**src/rtl/scan_decoder_pkg.sv**
```systemverilog
// Shared types and helpers for the scan_decoder block: FSM state encoding,
// mode constants and a width-limited one-hot helper.
package scan_decoder_pkg;

   typedef enum logic {
      ST_DIRECT = 1'b0,
      ST_SCAN   = 1'b1
   } dec_state_t;

   localparam logic MODE_DIRECT = 1'b0;
   localparam logic MODE_SCAN   = 1'b1;

   // Upper bound on the decoded width the helper can return; callers cast down.
   localparam int ONEHOT_MAX_W = 1024;

   function automatic logic [ONEHOT_MAX_W-1:0] onehot_f(input int idx, input int width);
      if (idx < 0 || idx >= width || idx >= ONEHOT_MAX_W)
         onehot_f = '0;
      else
         onehot_f = ONEHOT_MAX_W'(1) << idx;
   endfunction

endpackage

```
**src/rtl/scan_decoder_if.sv**
```systemverilog
// Bus bundle between a host and scan_decoder: control inputs, the select
// handshake and the registered decoder outputs.
interface scan_decoder_if #(
   parameter int SEL_W = 3
);
   localparam int OUT_N = 2 ** SEL_W;

   logic             en;
   logic             mode;
   // Handshake: a select transfers on a rising edge where sel_valid and
   // sel_ready are both high; sel must be stable while sel_valid is high,
   // and sel_ready never depends on sel_valid.
   logic             sel_valid;
   logic [SEL_W-1:0] sel;
   logic             sel_ready;
   logic [OUT_N-1:0] dout;
   logic [SEL_W-1:0] idx;
   logic             wrap;

   modport master (
      output en, mode, sel_valid, sel,
      input  sel_ready, dout, idx, wrap
   );

   modport slave (
      input  en, mode, sel_valid, sel,
      output sel_ready, dout, idx, wrap
   );

endinterface

```
**src/rtl/scan_decoder_onehot_dec.sv**
```systemverilog
// Combinational SEL_W -> 2**SEL_W one-hot decoder; every select value maps
// to exactly one asserted line.
module onehot_dec
   import scan_decoder_pkg::*;
#(
   parameter int SEL_W = 3,
   localparam int OUT_N = 2 ** SEL_W
) (
   input  logic [SEL_W-1:0] sel,
   output logic [OUT_N-1:0] dout
);

   assign dout = OUT_N'(onehot_f(int'(sel), OUT_N));

endmodule

```
**src/rtl/scan_decoder.sv**
```systemverilog
// Registered one-hot decoder with a host-driven DIRECT mode and an autonomous
// SCAN mode that walks the active line, holding each for DWELL cycles.
module scan_decoder
   import scan_decoder_pkg::*;
#(
   parameter int SEL_W = 3,
   parameter int DWELL = 4
) (
   input  logic          clk,
   input  logic          rst,
   scan_decoder_if.slave bus,
   output dec_state_t    dbg_state
);

   localparam int OUT_N = 2 ** SEL_W;
   localparam int CNT_W = (DWELL > 1) ? $clog2(DWELL) : 1;
   localparam logic [CNT_W-1:0] CNT_LAST = CNT_W'(DWELL - 1);
   localparam logic [SEL_W-1:0] IDX_LAST = SEL_W'(OUT_N - 1);

   dec_state_t       state_q, state_d;
   logic [OUT_N-1:0] dout_q, dout_d;
   logic [SEL_W-1:0] idx_q, idx_d;
   logic [CNT_W-1:0] cnt_q, cnt_d;
   logic             wrap_q, wrap_d;

   logic             sel_ready;
   logic             transfer;
   logic [SEL_W-1:0] dec_sel;
   logic [OUT_N-1:0] dec_out;

   assign sel_ready = bus.en && !rst && (state_q == ST_DIRECT) && (bus.mode == MODE_DIRECT);
   assign transfer  = bus.sel_valid && sel_ready;

   always_comb begin
      state_d = state_q;
      if (bus.en) begin
         case (state_q)
            ST_DIRECT: if (bus.mode == MODE_SCAN)   state_d = ST_SCAN;
            ST_SCAN:   if (bus.mode == MODE_DIRECT) state_d = ST_DIRECT;
            default:   state_d = ST_DIRECT;
         endcase
      end
   end

   // Any mode change restarts the sweep; with en low everything is frozen.
   always_comb begin
      idx_d  = idx_q;
      cnt_d  = cnt_q;
      wrap_d = 1'b0;
      if (bus.en) begin
         if (state_d != state_q) begin
            idx_d = '0;
            cnt_d = '0;
         end else if (state_q == ST_SCAN) begin
            if (cnt_q == CNT_LAST) begin
               cnt_d  = '0;
               idx_d  = idx_q + SEL_W'(1);
               wrap_d = (idx_q == IDX_LAST);
            end else begin
               cnt_d = cnt_q + CNT_W'(1);
            end
         end
      end
   end

   // The single decoder serves both the host select and the scan position.
   assign dec_sel = (state_d == ST_SCAN) ? idx_d : bus.sel;

   onehot_dec #(
      .SEL_W (SEL_W)
   ) u_dec (
      .sel  (dec_sel),
      .dout (dec_out)
   );

   always_comb begin
      dout_d = dout_q;
      if (!bus.en)
         dout_d = '0;
      else if (state_d == ST_SCAN)
         dout_d = dec_out;
      else if (state_q == ST_SCAN)
         dout_d = '0;
      else if (transfer)
         dout_d = dec_out;
   end

   always_ff @(posedge clk) begin
      if (rst) begin
         state_q <= ST_DIRECT;
         dout_q  <= '0;
         idx_q   <= '0;
         cnt_q   <= '0;
         wrap_q  <= 1'b0;
      end else begin
         state_q <= state_d;
         dout_q  <= dout_d;
         idx_q   <= idx_d;
         cnt_q   <= cnt_d;
         wrap_q  <= wrap_d;
      end
   end

   assign bus.sel_ready = sel_ready;
   assign bus.dout      = dout_q;
   assign bus.idx       = idx_q;
   assign bus.wrap      = wrap_q;
   assign dbg_state     = state_q;

endmodule

```
**src/flat_wrapper.sv**
```systemverilog
// flat-port wrapper written by rule: the top's interface ports become plain ports
module scan_decoder_flat import scan_decoder_pkg::*;
#(
   parameter int SEL_W = 3,
   parameter int DWELL = 4
)
  (clk, rst, dbg_state, bus_en, bus_mode, bus_sel_valid, bus_sel, bus_sel_ready, bus_dout, bus_idx, bus_wrap);
  scan_decoder_if #(.SEL_W(SEL_W)) bus_i ();
  input  logic clk;
  input  logic rst;
  output dec_state_t dbg_state;
  input wire logic [$bits(bus_i.en)-1:0] bus_en;
  input wire logic [$bits(bus_i.mode)-1:0] bus_mode;
  input wire logic [$bits(bus_i.sel_valid)-1:0] bus_sel_valid;
  input wire logic [$bits(bus_i.sel)-1:0] bus_sel;
  output wire logic [$bits(bus_i.sel_ready)-1:0] bus_sel_ready;
  output wire logic [$bits(bus_i.dout)-1:0] bus_dout;
  output wire logic [$bits(bus_i.idx)-1:0] bus_idx;
  output wire logic [$bits(bus_i.wrap)-1:0] bus_wrap;
  assign bus_i.en = bus_en;
  assign bus_i.mode = bus_mode;
  assign bus_i.sel_valid = bus_sel_valid;
  assign bus_i.sel = bus_sel;
  assign bus_sel_ready = bus_i.sel_ready;
  assign bus_dout = bus_i.dout;
  assign bus_idx = bus_i.idx;
  assign bus_wrap = bus_i.wrap;
  scan_decoder #(.SEL_W(SEL_W), .DWELL(DWELL)) u_core (.clk(clk), .rst(rst), .bus(bus_i), .dbg_state(dbg_state));
endmodule
```
**config.mk**
```make
export PLATFORM = asap7
export DESIGN_NAME = scan_decoder_flat
export DESIGN_NICKNAME = d
export VERILOG_FILES = /design/src/rtl/scan_decoder_pkg.sv /design/src/rtl/scan_decoder_if.sv /design/src/rtl/scan_decoder_onehot_dec.sv /design/src/rtl/scan_decoder.sv /design/src/flat_wrapper.sv
export SDC_FILE = /design/constraint.sdc
export NUM_CORES = 1
export LEC_CHECK = 0
export CORE_UTILIZATION = 46
export CORNER = BC
export CTS_CLUSTER_SIZE = 28
export DETAILED_ROUTE_END_ITERATION = 8
export DONT_BUFFER_PORTS = 1
export HOLD_SLACK_MARGIN = 10.0
export PLACE_DENSITY = 0.65
export SYNTH_ARGS = -nofsm -noshare
export SYNTH_HDL_FRONTEND = slang
export SYNTH_SLANG_ARGS = --single-unit
```
**constraint.sdc**
```tcl
# times in ps, capacitances in fF
create_clock -name clk -period 180 [get_ports clk]
set_input_delay 0 -clock clk [delete_from_list [all_inputs] [get_ports clk]]
set_output_delay 0 -clock clk [all_outputs]
set_load 2 [all_outputs]
```
==> results of run 1 <==
through the flow:
step | area (um2) | utilization [%] | hold WS [ps] | instances | setup WS, ps
floorplan | 11.1 | - | -3.68 | 89 | 4.57
global placement | 12.7 | 56.8 | -3.04 | 130 | 4.62
detailed placement | 12.7 | 56.8 | -3.09 | 130 | 0.869
CTS | 14.7 | 65.7 | 11.4 | 155 | 5.17
global route | 14.7 | 65.8 | 12.8 | 155 | 0.541
finish | 14.7 | 65.8 | 11.4 | 155 | 3.49
sequential cells by signal, indices dropped and copies added, names as in the netlist:
register and count:
u_core.dbg_state 1, u_core.bus.idx 3, u_core.bus.dout 8, u_core.cnt_q 2, u_core.bus.wrap 1
cells in the mapped netlist:
cell       n  area (um2)
AO22x2     1       0.146
BUFx6f     1       0.146
OR2x2      1      0.0875
AO21x1     1      0.0875
BUFx2      1      0.0729
OR4x1      2       0.204
OR5x1      2       0.233
AND5x1     1       0.117
INVx5      1       0.102
OA21x2     5       0.510
DFFHQNx1  15        4.37
AO31x2     1       0.233
NOR2x1     7       0.612
OA33x2     2       0.292
NAND2x1    2       0.175
INVx1     20       0.875
AND3x1     3       0.262
AND2x2     6       0.525
OR3x1      1      0.0875
AO32x1     9        1.05
XNOR2x1    1       0.175
AOI22x1    1       0.146
XNOR2x2    2       0.321
AO22x1     1       0.131
INVx2      1      0.0583
BUFx3      1      0.0875
where the power goes:
part           switching (uW)  total (uW)  internal [uW]
clock                    42.7         103           59.9
sequential               1.30         128            127
combinational            21.1        41.6           20.5
per-layer routing:
layer / track usage (%) / vias up
M4: 2.66 / 15
M3: 11.4 / 74
M7: 0 / -
M6: 0 / 0
M2: 15.0 / 490
M1: - / 370
M5: 2.54 / 0
worst min-delay path, cell delays in order:
cell	delay (ps)
BUFx2	10
AO32x1	16
NOR2x1	12
AO32x1	18
cells by family (layout without fill, tap and decap cells):
group / after synthesis / in the layout / share of synthesized area, %
and+or+nand+nor: 25 / 25 / 20.7
buffers and inverters: 25 / 57 / 12.1
AOI/OAI and AO/OA: 21 / 21 / 23.4
DFF: 15 / 15 / 39.4
xor gates and xnor gates: 3 / 3 / 4.46
worst max path at each step:
stage	start	end	slack, ps	depth (start not counted)
after floorplan	u_core.dbg_state$_SDFF_PP0_	u_core.bus.dout[4]$_SDFFE_PP0P_	5	6
after global placement	u_core.dbg_state$_SDFF_PP0_	u_core.bus.dout[6]$_SDFFE_PP0P_	5	5
after detailed placement	u_core.dbg_state$_SDFF_PP0_	u_core.bus.dout[4]$_SDFFE_PP0P_	0.9	5
after CTS	u_core.dbg_state$_SDFF_PP0_	u_core.bus.dout[4]$_SDFFE_PP0P_	5	5
after global routing	u_core.dbg_state$_SDFF_PP0_	u_core.bus.dout[4]$_SDFFE_PP0P_	0.5	5
final	u_core.dbg_state$_SDFF_PP0_	u_core.bus.dout[4]$_SDFFE_PP0P_	3	5
cell type report:
cell class / instances / area share [%]
multi-input combinational: 49 / 36.8
sequential: 15 / 29.9
timing repair buffer: 31 / 16.4
inverter: 22 / 7.06
tap: 34 / 6.76
clock buffer: 4 / 3.08
timing repair:
item / 4_1_cts / 5_1_grt
hold buffers: 21 / 0
gates resized for setup: 0 / 1
hold endpoints to repair: 15 / 0
setup endpoints to repair: 0 / 1
==> impl_metrics.py, run 1 <==
metrics = {
    "critical_path": {
        "critPathMaxFanout": 5,
        "critPathMaxStageDelay_ps": 52,
        "crit_chain": "NOR2x1 -> AND5x1 -> XNOR2x2 -> AO22x1 -> AO32x1",
        "crit_buf_inv": 0,
        "worstReg2RegEnd": "u_core.bus.dout[4]$_SDFFE_PP0P_",
        "r2r_start": "u_core.dbg_state$_SDFF_PP0_",
        "reg2regPathDepth": 5,
        "endpoint_kind": "register",
        "worstSetupPathType": "reg -> reg",
        "cp-start-kind": "register",
        "cp_slowest_cell": "DFFHQNx2",
        "crit_family": "flip-flops",
        "crit_arrival_ps": 208,
        "rrSetupSlack_ps": 3,
        "worstPathRequired_ps": 212,
    },
    "detailed_routing": {
        "m4_length_um": 29,
        "routed_wl_um": 244,
        "antenna_left": 0,
        "dr_total_vias": 949,
        "drcViolationCount": 0,
        "routed.top_layer": "M5",
        "m2Wirelength_um": 96,
        "drt_first_pass_iters": 2,
        "wl_m3_um": 106,
        "via_per_inst": 6.12,
        "drt-initial-drc-count": 5,
        "routedWlPerCell_um": 1.57,
    },
    "grt": {
        "grt_overflow": 0,
        "grt_pass1_wl_um": 401,
        "track_usage_pct": 6.43,
        "grt_max_degree": 10,
        "grt_pass1_vias": 854,
    },
    "min_path": {
        "hp-start": "bus_sel[0]",
        "holdPathStages": 4,
        "holdCritPathClass": "in -> reg",
        "min_to": "u_core.bus.dout[6]$_SDFFE_PP0P_",
    },
    "floorplanning": {
        "die_h_um": 6.91,
        "core-area_um2": 22.3,
        "ios": 22,
        "rows": 17,
        "dieArea_um2": 47.8,
        "die_w_um": 6.91,
        "start_util_pct": 49.8,
    },
    "sta": {
        "finalSetupViolCount": 0,
        "fmax_mhz": 5670,
        "max-slew-margin-rel_pct": 89.1,
        "maxSlewViolCount": 0,
        "final_hold_viol_count": 0,
        "finalCritPeriodShare_pct": 98.1,
        "fin_worst_skew_ps": 1.84,
        "layout_min_cycle_time_ps": 177,
        "final.setup.tns_ps": 0,
        "rsz0062_at_grt": "false",
        "tightest_slew_ps": 35.0,
    },
    "power": {
        "vdd_drop_max_v": 0.00709,
        "leakagePower_uw": 0.00906,
        "powerDensity_nw_per_um2": 18600,
        "power_uw": 273,
    },
    "clocking": {
        "clk_pin_slew_ps": 21,
        "clock_sinks": 15,
        "cts_root_buf": "BUFx2",
        "clk-insertion-delay-late_ps": 32,
        "numCtsBuffers": 3,
        "htreeDepth": 1,
        "clockBufferDepth": 2,
        "cts_setup_buffers": 0,
        "cts_tree": "done",
    },
    "cells_and_area": {
        "antennaDiodeCount": 0,
        "layout_commonest_cell": "BUFx2",
        "final_cell_mix": "BUFx2 (24), INVx1 (20), DFFHQNx1 (14)",
        "area.growth.synth_to_final_pct": 32.0,
        "final_net_count": 130,
        "regArea_um2": 4.39,
        "drive_gt1_share_pct": 46.3,
        "fillerInstances": 117,
        "multi_input_area_um2": 5.39,
    },
    "placement": {
        "place_congestion": 0.473,
        "portBuffers": 0,
        "dp_hpwl_um": 173,
    },
    "synthesis": {
        "yosysUniqueCellTypes": 26,
        "yosys_warnings": 1,
        "synth_nets": 97,
        "syn_area_um2": 11.1,
        "synthCells": 89,
        "postSynthAreaPerCell_um2": 0.125,
        "yosysSeqAreaShare_pct": 39.4,
        "ys_ff_latch": 15,
    },
    "flow_run": {
        "drv_cap": 0,
    },
    "status": {
        "status": "finished, final reports clean",
    },
}
Power figures use the tool's default switching activity.
==> inputs of run 2 (changes only) <==
CORE_UTILIZATION = 54   (was 46)
PLACE_DENSITY = 0.73   (was 0.65)
==> run 2 against run 1 <==
Sequential power barely moved; register-to-register slack barely moved; combinational power fell by 3%; routed wire length fell by 4.9%; critical path depth did not move; die area fell by 11%; first-iteration DRC count rose by 80%; final cell count fell by 2.6%; hold slack got worse by 0.21 ps; critical endpoint is now u_core.bus.dout[6]$_SDFFE_PP0P_; largest power group unchanged.
==> impl_metrics.py, run 2 (synthesized netlist as in run 1, its figures left out) <==
metrics = {
    "clocking": {
        "clock_sinks": 15,
        "cts_tree": "done",
        "clk-insertion-delay-late_ps": 32,
        "numCtsBuffers": 3,
        "clockBufferDepth": 2,
        "cts_root_buf": "BUFx2",
        "htreeDepth": 1,
        "clk_pin_slew_ps": 20,
    },
    "detailed_routing": {
        "antenna_left": 0,
        "via_per_inst": 6.15,
        "drt_first_pass_iters": 2,
        "drcViolationCount": 0,
        "dr_total_vias": 929,
        "drt-initial-drc-count": 9,
        "m2Wirelength_um": 83,
        "routedWlPerCell_um": 1.54,
        "m4_length_um": 28,
        "wl_m3_um": 107,
        "routed_wl_um": 232,
    },
    "grt": {
        "track_usage_pct": 7.53,
        "grt_pass1_wl_um": 397,
        "grt_max_degree": 10,
        "grt_pass1_vias": 915,
        "grt_overflow": 0,
    },
    "critical_path": {
        "endpoint_kind": "register",
        "crit_chain": "NOR2x1 -> AND5x1 -> XNOR2x2 -> AO22x1 -> AO32x1",
        "worstSetupPathType": "reg -> reg",
        "critPathMaxFanout": 5,
        "crit_arrival_ps": 207,
        "worstPathRequired_ps": 212,
        "cp_slowest_cell": "DFFHQNx2",
        "reg2regPathDepth": 5,
        "critPathMaxStageDelay_ps": 52,
        "cp-start-kind": "register",
    },
    "power": {
        "powerDensity_nw_per_um2": 18700,
        "vdd_drop_max_v": 0.00689,
        "power_uw": 271,
        "leakagePower_uw": 0.00896,
    },
    "cells_and_area": {
        "final_cell_mix": "BUFx2 (24), INVx1 (20), DFFHQNx1 (14)",
        "area.growth.synth_to_final_pct": 30.4,
        "utilization_pct": 74.8,
        "layout_commonest_cell": "BUFx2",
        "largest_reg_flops": 8,
        "fillerInstances": 93,
        "antennaDiodeCount": 0,
        "final_net_count": 128,
        "drive_gt1_share_pct": 45.4,
    },
    "floorplanning": {
        "die_h_um": 6.54,
        "rows": 16,
        "core-area_um2": 19.4,
        "die_w_um": 6.54,
        "dieArea_um2": 42.7,
        "start_util_pct": 57.4,
        "ios": 22,
    },
    "min_path": {
        "holdPathStages": 4,
        "holdCritPathClass": "in -> reg",
    },
    "placement": {
        "place_congestion": 0.512,
        "portBuffers": 0,
        "pre_cts_slack_ps": 1.46,
        "dp_hpwl_um": 171,
    },
    "flow_run": {
        "drv_cap": 0,
    },
    "sta": {
        "layout_min_cycle_time_ps": 175,
        "final_hold_viol_count": 0,
        "fin_worst_skew_ps": 2.12,
        "tightest_slew_ps": 35.5,
        "finalSetupViolCount": 0,
        "max-slew-margin-rel_pct": 88.9,
        "fmax_mhz": 5700,
        "final.setup.tns_ps": 0,
        "rsz0062_at_grt": "false",
        "maxSlewViolCount": 0,
        "finalWorstSetupSlack_ps": 4.70,
        "finalCritPeriodShare_pct": 97.4,
    },
    "status": {
        "status": "finished, final reports clean",
    },
}
==> run 2: power by group <==
group	total (uW)	switching, uW	internal (uW)
sequential	128	1.27	127
combinational	40.3	20.5	19.8
clock	102	42.5	59.9
total	271	64.3	207
==> run 2: worst max-delay path: cells and delay by family, from the launching register on <==
family,cells,cell delay [ps]
flops,1,52
compound gates,2,49
simple gates,2,46
xor+xnor,1,27
==> run 2: cell type report <==
| cell class | instances | area, um2 | area share (%) |
|---|---|---|---|
| sequential | 15 | 4.39 | 30.3 |
| inverter | 22 | 1.04 | 7.14 |
| multi-input combinational | 49 | 5.39 | 37.2 |
| timing repair buffer | 29 | 2.29 | 15.8 |
| clock buffer | 4 | 0.452 | 3.12 |
| tap | 32 | 0.933 | 6.44 |
==> run 2: final timing paths <==
kind	from	end	slack [ps]
min	bus_mode	u_core.cnt_q[1]$_SDFFE_PP0P_	11
max reg2reg	u_core.dbg_state$_SDFF_PP0_	u_core.bus.dout[6]$_SDFFE_PP0P_	5
min reg2reg	u_core.bus.dout[7]$_SDFFE_PP0P_	u_core.bus.dout[7]$_SDFFE_PP0P_	50
max	u_core.dbg_state$_SDFF_PP0_	u_core.bus.dout[6]$_SDFFE_PP0P_	5
==> run 2: repair_timing <==
item / CTS / global route
endpoints found under the setup margin: 0 / 1
resized for setup: 0 / 1
setup buffers: 0 / 0
endpoints found under the hold margin: 15 / 0
hold buffers: 21 / 0
==> run 2: stage by stage <==
step                      instances  cell area, um2  hold slack [ps]
after global placement          126            12.5            -3.17
after CTS                       151            14.5             10.5
after detailed placement        126            12.5            -3.04
final                           151            14.5             11.2
after floorplan                  89            11.1            -3.68
after global routing            151            14.5             10.8
==> run 2: routing by layer <==
metal  GRT usage (%)  up-vias  part of all wire, %
M6                 0        0                    0
M3              14.9       74                   46
M1                 -      365                    -
M2              15.1      475                   36
M5              3.38        0                  5.2
M7                 0        -                    0
M4              3.50       15                   12
==> inputs of run 3 (changes only) <==
CELL_PAD_IN_SITES_DETAIL_PLACEMENT = 2   (was unset)
CELL_PAD_IN_SITES_GLOBAL_PLACEMENT = 2   (was unset)
CORE_UTILIZATION = 34   (was 54)
PLACE_DENSITY = 0.74   (was 0.73)
==> run 3 against run 2 <==
Total power up 0.67%; clock skew up 0.77 ps; routed wire length up 14%; combinational power about the same; via count up 1.4%; register-to-register slack about the same; final area up 1.6%; core utilization down 27 points; critical path type unchanged; critical endpoint unchanged; largest cell class unchanged.
==> impl_metrics.py, run 3 (synthesized netlist as in run 1, its figures left out) <==
metrics = {
    "grt": {
        "grt_pass1_wl_um": 437,
        "grt_max_degree": 10,
        "grt_overflow": 0,
        "track_usage_pct": 5.82,
        "grt_pass1_vias": 944,
    },
    "detailed_routing": {
        "drt-initial-drc-count": 8,
        "antenna_left": 0,
        "drt_first_pass_iters": 2,
        "routed_wl_um": 265,
        "via_per_inst": 5.89,
        "drcViolationCount": 0,
        "routedWlPerCell_um": 1.66,
        "dr_total_vias": 942,
    },
    "floorplanning": {
        "start_util_pct": 36.3,
        "dieArea_um2": 59.5,
        "ios": 22,
        "core-area_um2": 30.6,
        "rows": 20,
        "die_w_um": 7.72,
        "die_h_um": 7.72,
    },
    "critical_path": {
        "worstSetupPathType": "reg -> reg",
        "crit_arrival_ps": 207,
        "endpoint_kind": "register",
        "crit_chain": "NOR2x1 -> AND5x1 -> XNOR2x2 -> AO22x1 -> AO32x1",
        "rrSetupSlack_ps": 6,
        "critPathMaxStageDelay_ps": 51,
        "worstPathRequired_ps": 213,
        "crit_family": "flip-flops",
        "critPathMaxFanout": 5,
        "crit_buf_inv": 0,
        "cp_slowest_cell": "DFFHQNx1",
        "cp-start-kind": "register",
    },
    "power": {
        "internal_power_uw": 206,
        "clock_power_share_pct": 38.3,
        "powerDensity_nw_per_um2": 18500,
        "seq_power_share_pct": 47.0,
        "leakagePower_uw": 0.00884,
        "switchingPower_uw": 66.5,
        "vdd_drop_max_v": 0.00971,
        "p_comb_share_pct": 14.7,
        "swShare_pct": 24.4,
    },
    "sta": {
        "fmax_mhz": 5740,
        "finalSetupViolCount": 0,
        "max-slew-margin-rel_pct": 88.5,
        "maxSlewViolCount": 0,
        "finalWorstSetupSlack_ps": 5.77,
        "holdWs_ps": 12.3,
        "tightest_slew_ps": 36.7,
        "layout_min_cycle_time_ps": 174,
        "final_hold_viol_count": 0,
        "finalCritPeriodShare_pct": 96.8,
        "rsz0062_at_grt": "false",
        "fin_worst_skew_ps": 2.89,
    },
    "placement": {
        "place_congestion": 0.458,
        "placed_area_um2": 12.7,
        "dp_hpwl_um": 199,
        "pre_cts_slack_ps": -0.0399,
        "dp.cells": 134,
        "portBuffers": 0,
    },
    "clocking": {
        "clk_pin_slew_ps": 23,
        "cts_root_buf": "BUFx2",
        "numCtsBuffers": 3,
        "clock_sinks": 15,
        "cts_resized": 0,
        "htreeDepth": 1,
        "clockBufferDepth": 2,
        "cts_tree": "done",
        "cts_setup_buffers": 0,
        "clk-insertion-delay-late_ps": 33,
    },
    "min_path": {
        "holdCritPathClass": "in -> reg",
    },
    "status": {
        "status": "finished, final reports clean",
    },
    "cells_and_area": {
        "largest_reg_flops": 8,
        "final_cell_area_um2": 14.7,
        "antennaDiodeCount": 0,
        "layout_commonest_cell": "BUFx2",
        "final_net_count": 129,
        "fin_cells": 160,
        "final_cell_mix": "BUFx2 (25), INVx1 (20), DFFHQNx1 (15)",
        "drive_gt1_share_pct": 45.0,
        "area.growth.synth_to_final_pct": 32.5,
    },
    "flow_run": {
        "drv_cap": 0,
    },
}
[run 3: cell types whose count changed in the layout (fill, tap and decap cells not counted), sizes merged]
cell  previous run  this run
BUF             33        34
[run 3: path summary, 6_finish.rpt]
path,start,to,depth (start not counted)
max reg2reg,u_core.dbg_state$_SDFF_PP0_,u_core.bus.dout[6]$_SDFFE_PP0P_,5
min reg2reg,u_core.bus.idx[2]$_SDFF_PP0_,u_core.bus.wrap$_SDFF_PP0_,2
min,bus_sel[1],u_core.bus.dout[7]$_SDFFE_PP0P_,4
max,u_core.dbg_state$_SDFF_PP0_,u_core.bus.dout[6]$_SDFFE_PP0P_,5
[run 3: cell type report]
cell class                 count  area [um2]
multi-input combinational     49        5.39
clock buffer                   4       0.452
tap                           40        1.17
sequential                    15        4.37
fill                         215        15.9
inverter                      22        1.04
timing repair buffer          30        2.30
[run 3: timing repair]
action | in CTS | in global routing
hold buffers | 22 | 0
endpoints found under the setup margin | 0 | 0
hold endpoints to repair | 15 | 0
[run 3: stage by stage]
step / TNS (ps) / util, % / power [uW]
2_1_floorplan: 0 / - / 160
3_3_place_gp: 0 / 41.4 / 160
3_5_place_dp: -0.0399 / 41.4 / 160
4_1_cts: 0 / 48.1 / 274
5_1_grt: 0 / 48.1 / 279
6_report: 0 / 48.1 / 273
[run 3: worst register-to-register path, stage by stage, from the launching register on]
cell	delay, ps
DFFHQNx1	51
NOR2x1	15
AND5x1	34
XNOR2x2	27
AO22x1	24
AO32x1	25
[run 3: power by group through the flow]
stage	logic (uW)	registers [uW]	clock network [uW]
finish	40.1	128	105
global route	42.1	128	109
CTS	40.2	128	105
detailed placement	26.7	133	0
global placement	26.6	133	0
floorplan	27.1	132	0
[run 3: routing by layer]
metal	GRT usage (%)	wire (um)
M7	0	0
M2	12.1	104
M3	11.9	129
M6	0	0
M5	1.72	11
M4	2.66	19
